===== src/rtl/light_buf_reader.sv =====
// Read side of the zone-brightness buffer: scans NUM_ZONES bytes from a 1-cycle-latency RAM
// and streams them in zone order on valid/ready through a 2-entry output buffer.
module light_buf_reader #(
    parameter int ADDR_W    = 10,
    parameter int DATA_W    = 8,
    parameter int NUM_ZONES = 576
) (
    input  logic              clk,
    input  logic              rst,
    input  logic              frame_start,
    output logic              rd_en,
    output logic [ADDR_W-1:0] rd_addr,
    input  logic [DATA_W-1:0] rd_data,
    output logic              m_valid,
    output logic [DATA_W-1:0] m_data,
    output logic              m_last,
    input  logic              m_ready,
    output logic              busy,
    output logic              frame_done,
    output logic              overrun
);
    localparam logic [ADDR_W:0] LAST_IDX = (ADDR_W+1)'(NUM_ZONES - 1);
    localparam logic [ADDR_W:0] ONE      = (ADDR_W+1)'(1);

    typedef enum logic [1:0] {IDLE, READ, DRAIN} state_t;

    state_t            state_q, state_d;
    logic [ADDR_W:0]   addr_q, addr_d;
    logic [ADDR_W:0]   beat_q, beat_d;
    logic              inflight_q, inflight_d;
    logic [1:0]        count_q, count_d;
    logic [DATA_W-1:0] buf0_q, buf0_d;
    logic [DATA_W-1:0] buf1_q, buf1_d;
    logic              frame_done_q, frame_done_d;
    logic              overrun_q, overrun_d;
    logic              pop, issue;

    always_comb begin
        state_d      = state_q;
        addr_d       = addr_q;
        beat_d       = beat_q;
        buf0_d       = buf0_q;
        buf1_d       = buf1_q;
        count_d      = count_q;
        pop          = (count_q != 2'd0) && m_ready;
        issue        = (state_q == READ) &&
                       (({1'b0, count_q} + {2'b00, inflight_q}) < (3'd2 + {2'b00, pop}));
        inflight_d   = issue;
        frame_done_d = pop && (beat_q == LAST_IDX);
        overrun_d    = frame_start && (state_q != IDLE);

        // Pop shifts the buffer first, so a same-cycle capture lands in the freed slot.
        if (pop) begin
            buf0_d  = buf1_q;
            count_d = count_d - 2'd1;
            beat_d  = beat_q + ONE;
        end
        if (inflight_q) begin
            if (count_d == 2'd0) begin
                buf0_d = rd_data;
            end else begin
                buf1_d = rd_data;
            end
            count_d = count_d + 2'd1;
        end

        case (state_q)
            IDLE: begin
                if (frame_start) begin
                    state_d = READ;
                    addr_d  = '0;
                    beat_d  = '0;
                end
            end
            READ: begin
                if (issue) begin
                    addr_d = addr_q + ONE;
                    if (addr_q == LAST_IDX) begin
                        state_d = DRAIN;
                    end
                end
            end
            DRAIN: begin
                // Stay busy through the frame_done cycle so a coincident frame_start counts as overrun.
                if (frame_done_q && (count_q == 2'd0) && !inflight_q) begin
                    state_d = IDLE;
                end
            end
            default: state_d = IDLE;
        endcase
    end

    always_ff @(posedge clk) begin
        if (rst) begin
            state_q      <= IDLE;
            addr_q       <= '0;
            beat_q       <= '0;
            inflight_q   <= 1'b0;
            count_q      <= '0;
            buf0_q       <= '0;
            buf1_q       <= '0;
            frame_done_q <= 1'b0;
            overrun_q    <= 1'b0;
        end else begin
            state_q      <= state_d;
            addr_q       <= addr_d;
            beat_q       <= beat_d;
            inflight_q   <= inflight_d;
            count_q      <= count_d;
            buf0_q       <= buf0_d;
            buf1_q       <= buf1_d;
            frame_done_q <= frame_done_d;
            overrun_q    <= overrun_d;
        end
    end

    assign rd_en      = issue;
    assign rd_addr    = addr_q[ADDR_W-1:0];
    assign m_valid    = (count_q != 2'd0);
    assign m_data     = buf0_q;
    assign m_last     = m_valid && (beat_q == LAST_IDX);
    assign busy       = (state_q != IDLE);
    assign frame_done = frame_done_q;
    assign overrun    = overrun_q;

endmodule


===== config.mk =====
export PLATFORM = ihp-sg13g2
export DESIGN_NAME = light_buf_reader
export DESIGN_NICKNAME = d
export VERILOG_FILES = /design/src/rtl/light_buf_reader.sv
export SDC_FILE = /design/constraint.sdc
export NUM_CORES = 1
export LEC_CHECK = 0
export BUFFER_PORTS_ARGS = -buffer_cell sg13g2_buf_4
export CORE_MARGIN = 30
export CORE_UTILIZATION = 48
export CTS_CLUSTER_DIAMETER = 200
export DETAILED_ROUTE_END_ITERATION = 7
export GPL_TIMING_DRIVEN = 0
export PLACE_DENSITY = 0.75
export SYNTH_ARGS = -nofsm -noshare
export SYNTH_HDL_FRONTEND = slang
export SYNTH_SLANG_ARGS = --single-unit

===== constraint.sdc =====
create_clock -name clk -period 1.3 [get_ports clk]
set_input_delay 0.065 -clock clk [delete_from_list [all_inputs] [get_ports clk]]
set_output_delay 0.065 -clock clk [all_outputs]
set_load 0.01 [all_outputs]

===== ihp-sg13g2_excerpts/config.mk =====
# Excerpt of ihp-sg13g2/config.mk
# The design's config.mk overrides what is set with ?=.
export DONT_USE_CELLS += \
sg13g2_lgcp_1 \
sg13g2_sighold \
sg13g2_slgcp_1 \
sg13g2_dfrbp_2
export MIN_ROUTING_LAYER    ?= Metal2
export MAX_ROUTING_LAYER    ?= Metal5

===== ihp-sg13g2_excerpts/tech.lef =====
# Excerpt of ihp-sg13g2/lef/sg13g2_tech.lef
LAYER Metal1
  TYPE ROUTING ;
  DIRECTION HORIZONTAL ;
  PITCH 0.42 ;
  WIDTH 0.16 ;
END Metal1
LAYER Metal2
  TYPE ROUTING ;
  DIRECTION VERTICAL ;
  PITCH 0.48 ;
  WIDTH 0.20 ;
END Metal2
LAYER Metal3
  TYPE ROUTING ;
  DIRECTION HORIZONTAL ;
  PITCH 0.42 ;
  WIDTH 0.20 ;
END Metal3
LAYER Metal4
  TYPE ROUTING ;
  DIRECTION VERTICAL ;
  PITCH 0.48 ;
  WIDTH 0.20 ;
END Metal4
LAYER Metal5
  TYPE ROUTING ;
  DIRECTION HORIZONTAL ;
  PITCH 0.42 ;
  WIDTH 0.20 ;
END Metal5
# Excerpt of ihp-sg13g2/lef/sg13g2_stdcell.lef
SITE CoreSite
  CLASS CORE ;
  SIZE 0.48 BY 3.78 ;
END CoreSite

===== ihp-sg13g2_excerpts/setRC.tcl =====
# Excerpt of ihp-sg13g2/setRC.tcl
# kohm/um and pF/um, for estimates until the routed wires are extracted.
set_layer_rc -layer Metal2 -resistance 2.53519E-03 -capacitance 1.69121E-04
set_layer_rc -layer Metal3 -resistance 1.54329E-03 -capacitance 1.82832E-04
set_layer_rc -layer Metal4 -resistance 6.31424E-04 -capacitance 1.66454E-04
set_layer_rc -layer Metal5 -resistance 6.84051E-04 -capacitance 8.57431E-05
set_wire_rc -signal -resistance 2.07259E-03 -capacitance 1.73072E-04
set_wire_rc -clock -resistance 2.48603E-03 -capacitance 1.44812E-04

===== ihp-sg13g2_excerpts/cells.lib =====
/* An excerpt, not the whole library; the values are those that the flow read. Cells: for some kinds
   of gate, the type with the most instances after synthesis of the first run. It also covers part
   of the worst setup path after synthesis of the first run. Some of that path's arcs have their
   delay table, with only the index points near the path's slews and loads. Of an arc's conditions,
   only those that set its delay on the path are kept. Other cells, attributes and tables are
   omitted. */
/* ihp-sg13g2/lib/sg13g2_stdcell_typ_1p20V_25C.lib */
library (sg13g2_stdcell_typ_1p20V_25C) {
  delay_model : table_lookup;
  capacitive_load_unit (1,pf);
  leakage_power_unit : "1pW";
  time_unit : "1ns";
  voltage_unit : "1V";
  nom_temperature : 25;
  nom_voltage : 1.2;
  operating_conditions (sg13g2_stdcell_typ_1p20V_25C) {
    process : 1;
    temperature : 25;
    voltage : 1.2;
  }
  lu_table_template (TIMING_DELAY_7x7ds1) {
    variable_1 : input_net_transition;
    variable_2 : total_output_net_capacitance;
  }
  cell (sg13g2_a21o_1) {
    area : 12.7008;
    pin (X) {
      direction : "output";
      function : "((A1*A2)+B1)";
      timing () {
        related_pin : "A2";
        timing_sense : positive_unate;
        timing_type : combinational;
        when : "!B1";
        cell_fall (TIMING_DELAY_7x7ds1) {
          index_1 ("0.0186, 0.0966, 0.174");
          index_2 ("0.001, 0.0234, 0.039");
          values ( \
            "0.100553, 0.165033, 0.201213", \
            "0.131804, 0.196942, 0.23306", \
            "0.153553, 0.220067, 0.256482" \
          );
        }
      }
    }
    pin (A1) {
      direction : "input";
      capacitance : 0.00271758;
    }
    pin (A2) {
      direction : "input";
      capacitance : 0.00280734;
    }
    pin (B1) {
      direction : "input";
      capacitance : 0.00263163;
    }
  }
  cell (sg13g2_dfrbpq_1) {
    area : 48.9888;
    cell_leakage_power : 510.516;
    pin (Q) {
      direction : "output";
      function : "IQ";
      timing () {
        related_pin : "CLK";
        timing_sense : non_unate;
        timing_type : rising_edge;
        cell_fall (TIMING_DELAY_7x7ds1) {
          index_1 ("0.0186, 0.0966");
          index_2 ("0.001, 0.0234, 0.039");
          values ( \
            "0.154285, 0.209118, 0.243731", \
            "0.191894, 0.246853, 0.281603" \
          );
        }
      }
    }
    pin (CLK) {
      direction : "input";
      capacitance : 0.00276968;
    }
    pin (D) {
      direction : "input";
      capacitance : 0.00141962;
    }
    pin (RESET_B) {
      direction : "input";
      capacitance : 0.00508666;
    }
    ff (IQ,IQN) {
      clear : "RESET_B'";
      clocked_on : "CLK";
      next_state : "D";
    }
  }
  cell (sg13g2_mux2_1) {
    area : 18.144;
    pin (X) {
      direction : "output";
      function : "(!S*A0)+(S*A1)";
      timing () {
        related_pin : "A0";
        timing_sense : positive_unate;
        timing_type : combinational;
        cell_rise (TIMING_DELAY_7x7ds1) {
          index_1 ("0.0186, 0.0966, 0.174");
          index_2 ("0.001, 0.0234");
          values ( \
            "0.0777625, 0.147273", \
            "0.112718, 0.182556", \
            "0.136505, 0.207222" \
          );
        }
      }
    }
    pin (A0) {
      direction : "input";
      capacitance : 0.00278055;
    }
    pin (A1) {
      direction : "input";
      capacitance : 0.00288461;
    }
    pin (S) {
      direction : "input";
      capacitance : 0.00505031;
    }
  }
  cell (sg13g2_nand2_1) {
    area : 7.2576;
    cell_leakage_power : 81.2456;
    pin (Y) {
      direction : "output";
      function : "!(A*B)";
    }
    pin (A) {
      direction : "input";
      capacitance : 0.00288593;
    }
    pin (B) {
      direction : "input";
      capacitance : 0.00297812;
    }
  }
  cell (sg13g2_nor2_1) {
    area : 7.2576;
    cell_leakage_power : 82.9235;
    pin (Y) {
      direction : "output";
      function : "!(A+B)";
    }
    pin (A) {
      direction : "input";
      capacitance : 0.00304068;
    }
    pin (B) {
      direction : "input";
      capacitance : 0.00291906;
    }
  }
  cell (sg13g2_nor2b_2) {
    area : 12.7008;
    pin (Y) {
      direction : "output";
      function : "!(A+!B_N)";
      timing () {
        related_pin : "B_N";
        timing_sense : positive_unate;
        timing_type : combinational;
        cell_rise (TIMING_DELAY_7x7ds1) {
          index_1 ("0.3294, 0.6408");
          index_2 ("0.001, 0.0468, 0.078");
          values ( \
            "0.178896, 0.316831, 0.406917", \
            "0.230183, 0.372619, 0.462722" \
          );
        }
      }
    }
    pin (A) {
      direction : "input";
      capacitance : 0.00567165;
    }
    pin (B_N) {
      direction : "input";
      capacitance : 0.00268047;
    }
  }
}

The excerpt's cells in the synthesized netlist of the first run
instances and area
  cell              number  total area (um^2)
  dfrbpq_1          45      2204.5
  nor2_1            40      290.3
  nand2_1           26      188.7
  mux2_1            13      235.9
  a21o_1            9       114.3
  nor2b_2           1       12.7
  other types (21)  140     1297.3
  total             274     4343.7

Worst setup path after synthesis of the first run, arc by arc
OpenSTA, ideal clock, no wires.

launch
  path type = register to register
  clock arrival at the launching flip-flop = 0.0000 ns

arcs
  cell      timing arc  transitions   slew at the input (ns)  fanout  load capacitance (pF)  cell delay (ns)
  dfrbpq_1  CLK -> Q    rise -> fall  0.0000                  7       0.0184                 0.1878
  a21o_1    A2 -> X     fall -> fall  0.0643                  3       0.0088                 0.1415
  a221oi_1  A2 -> Y     fall -> rise  0.0446                  6       0.0245                 0.3384
  nor2b_2   B_N -> Y    rise -> rise  0.3693                  2       0.0042                 0.1952
  mux2_1    A0 -> X     rise -> rise  0.0460                  1       0.0014                 0.0913

at the end point
  data arrival time = 0.9542 ns
  required time = 1.1818 ns
  path slack = 0.2276 ns

==> impl_summary.txt, run 1 <==
----------------------------------------------------
[Placed design]
  GPL Wtd Cong ... 0.509
  HPWL after DPL ... 6.15 mm
  Pre-CTS setup slack ... -0.113 ns
  Count of port buffers added during placement ... 34

[STA]
  Clock Skew ... 0.00551 ns
  Endpoints failing setup ... 0
  Max-slew violations ... 0
  Maximum achievable frequency ... 815 MHz
  Final min period ... 1.23 ns
  Relative max-transition margin ... 0.789
  Max-fanout violation count ... 0
  Post-route setup slack ... 0.0733 ns
  Fin crit share ... 0.944
  Number of failing hold endpoints at the final stage ... 0
  Worst Tran Pin Value ... 0.528 ns

[Power]
  Post-route total power ... roughly 2.7 mW
  Power density over the cells ... around 480 nW/um2
  Max VDD drop ... 0.00590 V
  Leakage ... 238 nW

[Critical path]
  Startpoint types ... flop
  Critical Path Sink Type ... primary output
  Largest fanout of any net on the critical path ... 8
  Worst setup path category ... reg2out
  Required time of the worst setup path ... roughly 1.2 ns
  Signal arrival time at the worst endpoint ... 1.16 ns

[Floorplanning]
  Std-Cell Core Area ... 8940 um2
  Vert. Die Dim ... 155 um
  Die Width ... 155 um
  Number of I/O pins ... 36
  Initial core utilization ... 0.486
  Num tapcells ... 0
  Total number of placement rows ... 25
  Area enclosed by the die boundary ... about 24000 um2

[Min path]
  Path type of the worst min-delay path ... in2reg

[Detailed routing]
  Metal3 routed wirelength ... between 3 and 4 mm
  Number of vias in the routed layout ... between 2000 and 2500
  Remaining DRCs ... 0
  ANT nets after route ... 0
  Routed length on Metal2 ... around 4.4 mm
  Routed WL per cell ... 21.0 um
  Total Routed Length ... 8.04 mm
  Drt first pass iters ... 6
  Metal4 WL ... around 240 um
  Uppermost signal routing layer after detailed routing ... Metal4
  Iter 0 DRT Violations ... 76
  Mean number of vias per cell ... 5.28

[Global routing]
  Vias in the first global route ... 2041
  Total global routing overflow ... 0
  Maximum number of pins on one net before global-route repair ... 9
  Global-route wire length before repair ... 12.6 mm
  Number of antenna violations at the first check in global routing ... 0
  Global-route usage over all layers ... 0.0466

[Synth]
  Syn Inst Count ... 274
  Sequential share of the synthesized area ... 0.508
  Total of flip-flops plus latches after synthesis ... 45
  Most instantiated flip-flop cell in the synthesis netlist ... dfrbpq_1
  Unique cell type count in the Yosys netlist ... 27
  Avg Inst Size Synth ... 15.9 um2
  Netlist area before placement ... 4340 um2
  Yosys warning count ... 1

[Clocking]
  CTS buffer count ... 9
  Clk sinks ... 45
  H-tree level count ... 3
  Clock-pin slew on the worst setup and hold paths ... approximately 0.040 ns
  Clock Root Buffer ... buf_4
  Latest clock arrival within the worst-skew pair ... between 0.2 and 0.25 ns
  Maximum clock insertion buffer count ... 2
  TritonCTS clock tree ... done

[Cells and area]
  Antenna fix cells ... 0
  Area growth syn-to-layout ... 27.7%
  Top library cells by usage in the layout, fill and taps aside ... 47 x buf_4, 45 x dfrbpq_1, 45 x tiehi
  Layout cell share with drive strength beyond 1 ... 0.167
  Seq. cell area ... approximately 2200 um2
  Multi-input logic area ... 1890 um2
  Most common cell after layout, fill and taps aside ... buf_4
  Fill cell total of the finished layout ... 486
  Final design utilization ... 0.621
  Final #Nets ... ~390

[Job]
  Max-cap violation count ... 0

[Run status]
  Run status ... finished clean

----------------------------------------------------
per-layer routing:
layer	up-vias	GRT usage
Metal5	-	0
Metal4	0	0
Metal3	44	0.0720
Metal2	858	0.120
Metal1	1120	-
state kept, by name, summed over array words and instances, names as in the netlist:
register	count
addr_q	11
beat_q	11
buf1_q	8
m_data	8
count_q	2
state_q	2
frame_done	1
inflight_q	1
overrun	1
power breakdown:
| group | switching [mW] | total, mW | internal [mW] |
|---|---|---|---|
| clock | 0.307 | 0.569 | 0.262 |
| combinational | 0.103 | 0.202 | 0.0991 |
| sequential | 0.0155 | 1.92 | 1.90 |
| total | 0.425 | 2.69 | 2.26 |
repair_timing:
action | CTS | global route
setup endpoints to repair | 16 | 20
hold buffers | 3 | 1
gates resized for setup | 6 | 8
setup buffers | 3 | 3
pin swaps | 1 | 3
hold endpoints to repair | 3 | 1
kinds of logic after synthesis:
group / Yosys count / synth area share
XOR/XNOR: 11 / 0.0368
flip-flops: 45 / 0.508
buffers and inverters: 41 / 0.0664
AO/OA/AOI/OAI: 34 / 0.0823
AND/OR/NAND/NOR: 129 / 0.251
multiplexers: 13 / 0.0543
other: 1 / 0.00167
stage by stage:
step	cell area, um2	std cells	setup TNS (ns)	hold slack [ns]
after CTS	5460	379	0	0.00160
after global placement	5160	352	0	0.229
final	5550	383	0	0.0103
after detailed placement	5220	361	-1.22	0.234
after global routing	5550	383	-0.0342	0.000941
after floorplan	4660	318	0	0.153
final cells by class:
type / count / area share
buffer: 24 / 0.0353
clock buffer: 9 / 0.0236
clock inverter: 3 / 0.00294
inverter: 17 / 0.0167
multi-input combinational: 187 / 0.340
sequential: 45 / 0.397
tie: 45 / 0.0589
timing repair buffer: 53 / 0.125
worst max-delay path, stage by stage (launching register included):
cell,delay [ns]
dfrbpq_1,0.21
buf_4,0.10
buf_4,0.11
or2_2,0.11
nand4_1,0.15
nor3_2,0.14
buf_4,0.13
Yosys cell counts, types with 2 or more instances:
| cell type | n | share of area |
|---|---|---|
| a21o_1 | 9 | 0.026 |
| a21oi_1 | 19 | 0.040 |
| a221oi_1 | 3 | 0.010 |
| and2_1 | 7 | 0.015 |
| buf_1 | 18 | 0.030 |
| buf_2 | 4 | 0.0084 |
| buf_4 | 2 | 0.0067 |
| dfrbpq_1 | 45 | 0.51 |
| inv_1 | 17 | 0.021 |
| mux2_1 | 13 | 0.054 |
| nand2_1 | 26 | 0.043 |
| nand2b_1 | 3 | 0.0063 |
| nand3_1 | 13 | 0.027 |
| nand4_1 | 5 | 0.013 |
| nor2_1 | 40 | 0.067 |
| nor2b_1 | 4 | 0.0084 |
| nor3_1 | 18 | 0.038 |
| nor4_1 | 8 | 0.020 |
| o21ai_1 | 3 | 0.0063 |
| xnor2_1 | 9 | 0.030 |
| xor2_1 | 2 | 0.0067 |
worst paths after layout:
| check | startpoint | endpoint | slack, ns | cells past startpoint |
|---|---|---|---|---|
| hold reg to reg | buf1_q[3] | buf1_q[3] | 0.30 | 2 |
| setup / recovery | count_q[1] | m_last | 0.07 | 6 |
| hold / removal | rd_data[4] | buf1_q[4] | 0.01 | 3 |
| setup reg to reg | count_q[1] | m_data[7] | 0.09 | 9 |
Power figures use the tool's default switching activity.
==> run 2: changes to the inputs <==
CELL_PAD_IN_SITES_DETAIL_PLACEMENT = 0   (was unset)
CELL_PAD_IN_SITES_GLOBAL_PLACEMENT = 2   (was unset)
CORE_UTILIZATION = 38   (was 48)
PLACE_DENSITY = 0.87   (was 0.75)
==> run 2 against run 1 <==
Critical path depth did not move. Global-route usage is 0.47 points lower. Maximum frequency is 0.34% lower. Via count decreased by 1.5%. First-iteration DRC count grew 14%. Sequential share of layout area shrank 0.54 points. Die area rose by 16%. Clock skew up 0.00086 ns. Critical endpoint unchanged. Sequential power about the same. Core utilization down 12 points. Power up 0.47%. Clock power barely moved.
==> impl_summary.txt, run 2 (synthesis gave the netlist of run 1 again) <==
----------------------------------------------------
[Cells and area]
  Layout cell share with drive strength beyond 1 ... 0.162 (-0.00556)
  Final #Nets ... 401 (+1.8%)
  Area growth syn-to-layout ... 29.4%
  Top library cells by usage in the layout, fill and taps aside ... 46 x buf_4, 45 x dfrbpq_1, 45 x tiehi
  Biggest registers after layout ... addr_q: 11 flops, beat_q: 11 flops
  Most common cell after layout, fill and taps aside ... buf_4
  Antenna fix cells ... 0 (unchanged)

[Detailed routing]
  Routed WL per cell ... 21.6 um (+2.9%)
  Iter 0 DRT Violations ... 87 (+14%)
  Mean number of vias per cell ... 5.11 (-3.3%)
  Remaining DRCs ... 0 (unchanged)
  ANT nets after route ... 0 (unchanged)
  Total Routed Length ... 8.42 mm (+4.8%)
  Drt first pass iters ... 4 (-2)
  Number of vias in the routed layout ... 1992 (-1.5%)

[STA]
  Post-route setup slack ... 0.0691 ns (-0.00414 ns)
  Final min period ... 1.23 ns (+0.00414 ns)
  Max-fanout violation count ... 0 (unchanged)
  Fin crit share ... 0.947 (+0.00319)
  Maximum achievable frequency ... 812 MHz (-0.34%)
  Unrepaired setup endpoints after global routing ... yes
  Relative max-transition margin ... 0.864 (+0.0746)
  Max-slew violations ... 0 (unchanged)
  Clock Skew ... 0.00637 ns (+0.000858 ns)
  Endpoints failing setup ... 0 (unchanged)
  Sum Neg Setup Slack ... 0 ns (unchanged)
  Number of failing hold endpoints at the final stage ... 0 (unchanged)
  Worst Tran Pin Value ... 0.341 ns (-0.187 ns)

[Placed design]
  Pre-CTS setup slack ... -0.174 ns (-0.0610 ns)
  Count of port buffers added during placement ... 34 (unchanged)
  GPL Wtd Cong ... 0.492 (-3.2%)
  HPWL after DPL ... 6.37 mm (+3.5%)

[Clocking]
  Latest clock arrival within the worst-skew pair ... 0.23 ns (about the same)
  Clk sinks ... 45 (unchanged)
  Maximum clock insertion buffer count ... 2 (unchanged)
  Clock Root Buffer ... buf_4
  Clock-pin slew on the worst setup and hold paths ... 0.05 ns (about the same)
  CTS buffer count ... 9 (unchanged)
  H-tree level count ... 3 (unchanged)
  TritonCTS clock tree ... done

[Global routing]
  Maximum number of pins on one net before global-route repair ... 9 (unchanged)
  Vias in the first global route ... 2060 (+0.93%)
  Total global routing overflow ... 0 (unchanged)
  Global-route wire length before repair ... 13.3 mm (+5.5%)
  Number of antenna violations at the first check in global routing ... 0 (unchanged)
  Global-route usage over all layers ... 0.0419 (-0.00471)

[Min path]
  Path type of the worst min-delay path ... in2reg

[Power]
  Leakage ... 371 nW (+56%)
  Max VDD drop ... 0.00396 V (-33%)
  Post-route total power ... 2.70 mW (+0.47%)
  Power density over the cells ... 480 nW/um2 (-0.89%)

[Critical path]
  Required time of the worst setup path ... 1.24 ns (about the same)
  Critical Path Sink Type ... primary output
  Largest fanout of any net on the critical path ... 8 (unchanged)
  Worst setup path category ... reg2out
  Startpoint types ... flop
  Signal arrival time at the worst endpoint ... 1.17 ns (about the same)

[Floorplanning]
  Total number of placement rows ... 28 (+12%)
  Vert. Die Dim ... 167 um (+7.6%)
  Std-Cell Core Area ... 11300 um2 (+26%)
  Die Width ... 167 um (+7.6%)
  Initial core utilization ... 0.385 (-0.101)
  Num tapcells ... 0 (unchanged)
  Area enclosed by the die boundary ... 27900 um2 (+16%)
  Number of I/O pins ... 36 (unchanged)

[Run status]
  Run status ... finished clean

[Job]
  Max-cap violation count ... 0 (unchanged)

----------------------------------------------------
-- run 2: final timing paths --
kind                            startpoint        end  slack (ns)  cells after the start
worst max-delay path            count_q[1]     m_last        0.07                      6
worst min-delay path            rd_data[6]  buf1_q[6]        0.02                      3
worst max register to register  count_q[1]  m_data[7]        0.09                      9
worst min register to register   buf1_q[4]  buf1_q[4]        0.30                      2
-- run 2: through the flow --
stage / hold slack [ns] / std cells / area [um2] / utilization
finish: 0.0157 / 390 / 5620 / 0.499
global route: 0.00297 / 390 / 5620 / 0.499
global placement: 0.229 / 352 / 5160 / 0.457
detailed placement: 0.231 / 361 / 5220 / 0.463
floorplan: 0.153 / 318 / 4660 / -
CTS: 0.00239 / 383 / 5510 / 0.489
-- run 2: timing repair --
action | CTS | global route
gates resized for setup | 6 | 6
pin swaps | 1 | 5
endpoints found under the setup margin | 18 | 25
endpoints found under the hold margin | 6 | 2
hold buffers | 6 | 2
setup buffers | 4 | 5
-- run 2: area by class of cell --
cell class | count | area, um2
fillers | 699 | 5660
flip-flops and latches | 45 | 2200
multi-input cells | 187 | 1880
repair buffers | 60 | 773
tie cells | 45 | 327
plain buffers | 24 | 196
clock buffers | 9 | 131
inverters | 17 | 92.5
clock inverters | 3 | 16.3
-- run 2: where the power goes --
group	switching, mW	internal (mW)
Sequential	0.0162	1.90
Combinational	0.105	0.106
Clock	0.309	0.261
Total	0.431	2.27
-- run 2: per-layer routing --
metal   up-vias  wire (um)  GRT usage
Metal5        -          0          0
Metal4        0        129          0
Metal3       27       3590     0.0655
Metal2      829       4700      0.107
Metal1     1136          -          -
-- run 2: critical path, cell delays in order, from the launching register on --
cell and delay [ns]:
dfrbpq_1 0.20, buf_4 0.10, buf_4 0.11, or2_2 0.11
nand4_1 0.14, nor3_2 0.14, buf_4 0.13
==> run 3: changes to the inputs <==
ABC_AREA = 1   (was unset)
CORE_UTILIZATION = 36   (was 38)
GPL_ROUTABILITY_DRIVEN = 1   (was unset)
PLACE_DENSITY = 0.85   (was 0.87)
TNS_END_PERCENT = 20   (was unset)
==> run 3 against run 2 <==
Sequential power is essentially flat. Non-clock buffer count decreased by 12. Clock power up 0.9%.
==> impl_summary.txt, run 3 <==
----------------------------------------------------
[STA]
  Clock Skew ... 0.00291 ns (-0.00346 ns)
  Maximum achievable frequency ... 847 MHz (+4.3%)
  Number of failing hold endpoints at the final stage ... 0 (unchanged)
  Hold Slack ... 0.0168 ns (+0.00115 ns)
  Fin crit share ... 0.908 (-0.0389)
  Unrepaired setup endpoints after global routing ... no
  Max-slew violations ... 0 (unchanged)
  Sum Neg Setup Slack ... 0 ns (unchanged)
  Final min period ... 1.18 ns (-0.0505 ns)
  Relative max-transition margin ... 0.920 (+0.0561)
  Max-fanout violation count ... 0 (unchanged)
  Worst Tran Pin Value ... 0.200 ns (-0.141 ns)
  Endpoints failing setup ... 0 (unchanged)

[Clocking]
  TritonCTS clock tree ... done
  Clock Root Buffer ... buf_4
  CTS buffer count ... 9 (unchanged)
  Clock-pin slew on the worst setup and hold paths ... 0.05 ns (about the same)
  Latest clock arrival within the worst-skew pair ... 0.22 ns (about the same)
  H-tree level count ... 3 (unchanged)
  Clk sinks ... 45 (unchanged)
  Maximum clock insertion buffer count ... 2 (unchanged)

[Critical path]
  Cell type group with the largest total delay on the critical path ... simple AND/OR/NAND/NOR gates
  Required time of the worst setup path ... 1.41 ns (+0.17 ns)
  Startpoint types ... flop
  Reg-to-reg critical path endpoint ... addr_q[10]
  Signal arrival time at the worst endpoint ... 1.29 ns (+0.12 ns)
  Master of the slowest instance on the critical path ... dfrbpq_1
  Critical path, cell by cell ... nand2_2 > nand2_2 > nand2_2 > buf_4 > nand3_1 > nand2_2 > buf_4 > nand2_1 > nor2b_2 > nand2_1 > nor2b_1
  Critical Path Sink Type ... flop
  Worst setup path category ... reg2reg
  Flop2flop setup slack ... 0.12 ns (+0.03 ns)
  Depth of the worst register-to-register path ... 11 (+2)
  Startpoint of the lowest-slack register-to-register path ... count_q[0]
  Highest cell delay on the worst timing path ... 0.21 ns (about the same)
  Cell seen most often among critical-path stages ... nand2_2
  Bufs and invs on worst path ... 2 (-1)
  Largest fanout of any net on the critical path ... 8 (unchanged)

[Cells and area]
  Fin area ... 5170 um2 (-8.1%)
  Top library cells by usage in the layout, fill and taps aside ... 48 x buf_4, 45 x tiehi, 44 x dfrbpq_1
  Most common cell after layout, fill and taps aside ... buf_4
  Final Non-Filler Cells ... 375 (-3.8%)
  Area growth syn-to-layout ... 29.6% (about the same)
  Final #Nets ... 386 (-3.7%)
  Layout cell share with drive strength beyond 1 ... 0.181 (+0.0198)
  Antenna fix cells ... 0 (unchanged)
  Biggest registers after layout ... addr_q: 11 flops, beat_q: 11 flops

[Job]
  Max-cap violation count ... 0 (unchanged)

[Placed design]
  GPL Wtd Cong ... 0.506 (+2.7%)
  Dpl cells ... 352 (-2.5%)
  Post-DP Area ... 4890 um2 (-6.4%)
  HPWL after DPL ... 5.91 mm (-7.2%)
  Count of port buffers added during placement ... 35 (+2.9%)

[Global routing]
  Global-route usage over all layers ... 0.0382 (-0.00370)
  Vias in the first global route ... 1967 (-4.5%)
  Maximum number of pins on one net before global-route repair ... 9 (unchanged)
  Number of antenna violations at the first check in global routing ... 0 (unchanged)
  Total global routing overflow ... 0 (unchanged)
  Global-route wire length before repair ... 11.7 mm (-12%)

[Floorplanning]
  Vert. Die Dim ... 165 um (-0.98%)
  Std-Cell Core Area ... 10700 um2 (-5.3%)
  Number of I/O pins ... 36 (unchanged)
  Total number of placement rows ... 27 (-3.6%)
  Area enclosed by the die boundary ... 27300 um2 (-2.0%)
  Initial core utilization ... 0.374 (-0.0115)
  Num tapcells ... 0 (unchanged)
  Die Width ... 165 um (-0.98%)

[Synth]
  Avg Inst Size Synth ... 15.2 um2 (-4.3%)
  Syn Inst Count ... 263 (-4.0%)
  Most instantiated flip-flop cell in the synthesis netlist ... dfrbpq_1
  Most frequent cell after synthesis ... dfrbpq_1
  Unique cell type count in the Yosys netlist ... 24 (-11%)
  Fraction of post-synthesis cell area in the top cell type by area ... 0.553 (+0.0450)
  Top area cells in the synthesized netlist ... dfrbpq_1 55%, a21oi_1 6.1%, inv_1 5.5%
  Sequential share of the synthesized area ... 0.553 (+0.0450)
  Total of flip-flops plus latches after synthesis ... 45 (unchanged)
  Yosys warning count ... 1 (unchanged)
  Most instantiated cells after synthesis ... 45 x dfrbpq_1, 40 x inv_1, 30 x nor2_1
  Dominant cell type by area after synthesis ... dfrbpq_1
  Netlist area before placement ... 3990 um2 (-8.1%)

[Detailed routing]
  Drt first pass iters ... 4 (unchanged)
  Metal4 WL ... 129 um (unchanged)
  Total Routed Length ... 7.32 mm (-13%)
  Remaining DRCs ... 0 (unchanged)
  Routed WL per cell ... 19.5 um (-9.5%)
  Routed length on Metal2 ... 3.84 mm (-18%)
  Number of vias in the routed layout ... 1843 (-7.5%)
  ANT nets after route ... 0 (unchanged)
  Mean number of vias per cell ... 4.91 (-3.8%)
  Iter 0 DRT Violations ... 51 (-41%)
  Metal3 routed wirelength ... 3.36 mm (-6.6%)

[Min path]
  Critical hold path startpoint ... rd_data[7]
  Endpoint of the worst hold path ... m_data[7]
  Number of stages on the worst hold path ... 3 (unchanged)
  Path type of the worst min-delay path ... in2reg

[Power]
  Leakage ... 359 nW (-3.2%)
  Power density over the cells ... 517 nW/um2 (+7.6%)
  Post-route total power ... 2.67 mW (-1.1%)
  Max VDD drop ... 0.00621 V (+57%)

[Run status]
  Run status ... finished clean

----------------------------------------------------
## run 3: what timing repair did
action | 4_1_cts | 5_1_grt
setup endpoints to repair | 18 | 16
gates resized for setup | 5 | 6
endpoints found under the hold margin | 1 | 0
hold buffers | 1 | 0
pin swaps | 1 | 3
setup buffers | 1 | 9
## run 3: layer usage
| metal | GRT usage | share of wire |
|---|---|---|
| Metal5 | 0 | 0 |
| Metal4 | 0 | 0.018 |
| Metal3 | 0.0643 | 0.46 |
| Metal2 | 0.0914 | 0.52 |
## run 3: how the worst max path moves through the flow
| stage | depth (start not counted) | to | from | slack, ns |
|---|---|---|---|---|
| 2_1_floorplan | 8 | addr_q[10] | addr_q[0] | 0.29 |
| 3_3_place_gp | 7 | addr_q[9] | state_q[1] | 0.10 |
| 3_5_place_dp | 11 | addr_q[10] | count_q[1] | -0.11 |
| 4_1_cts | 9 | beat_q[9] | state_q[1] | 0.03 |
| 5_1_grt | 11 | addr_q[10] | count_q[0] | 0.003 |
| 6_report | 11 | addr_q[10] | count_q[0] | 0.12 |
## run 3: final cells by class
type,instances,area (um2)
inverter,42,236
multi-input combinational,159,1440
tie,45,327
clock buffer,9,131
fill,679,5510
clock inverter,3,16.3
buffer,16,118
sequential,45,2210
timing repair buffer,56,700
## run 3: worst register-to-register path: stages (launching register included)
cell and delay (ns):
dfrbpq_1 0.21, nand2_2 0.06, nand2_2 0.06, nand2_2 0.04, buf_4 0.12, nand3_1 0.11
nand2_2 0.07, buf_4 0.12, nand2_1 0.08, nor2b_2 0.07, nand2_1 0.05, nor2b_1 0.08
## run 3: cells by family (layout without fill, tap and decap cells)
logic type | after synthesis | count (layout) | synth area share
compound gates | 47 | 47 | 0.118
buf+inv | 58 | 126 | 0.0887
other cells | 1 | 45 | 0.00182
simple gates | 112 | 112 | 0.239
flops | 45 | 45 | 0.553
## run 3: stage by stage
step                      utilization  setup WS [ns]
after floorplan                     -          0.292
after global placement          0.451          0.101
after detailed placement        0.458         -0.113
after CTS                       0.475         0.0275
after global routing            0.484        0.00308
final                           0.484          0.120
## run 3: power by group
group	internal (mW)	switching, mW	total, mW
combinational	0.0779	0.103	0.181
clock	0.262	0.313	0.576
sequential	1.90	0.0119	1.92
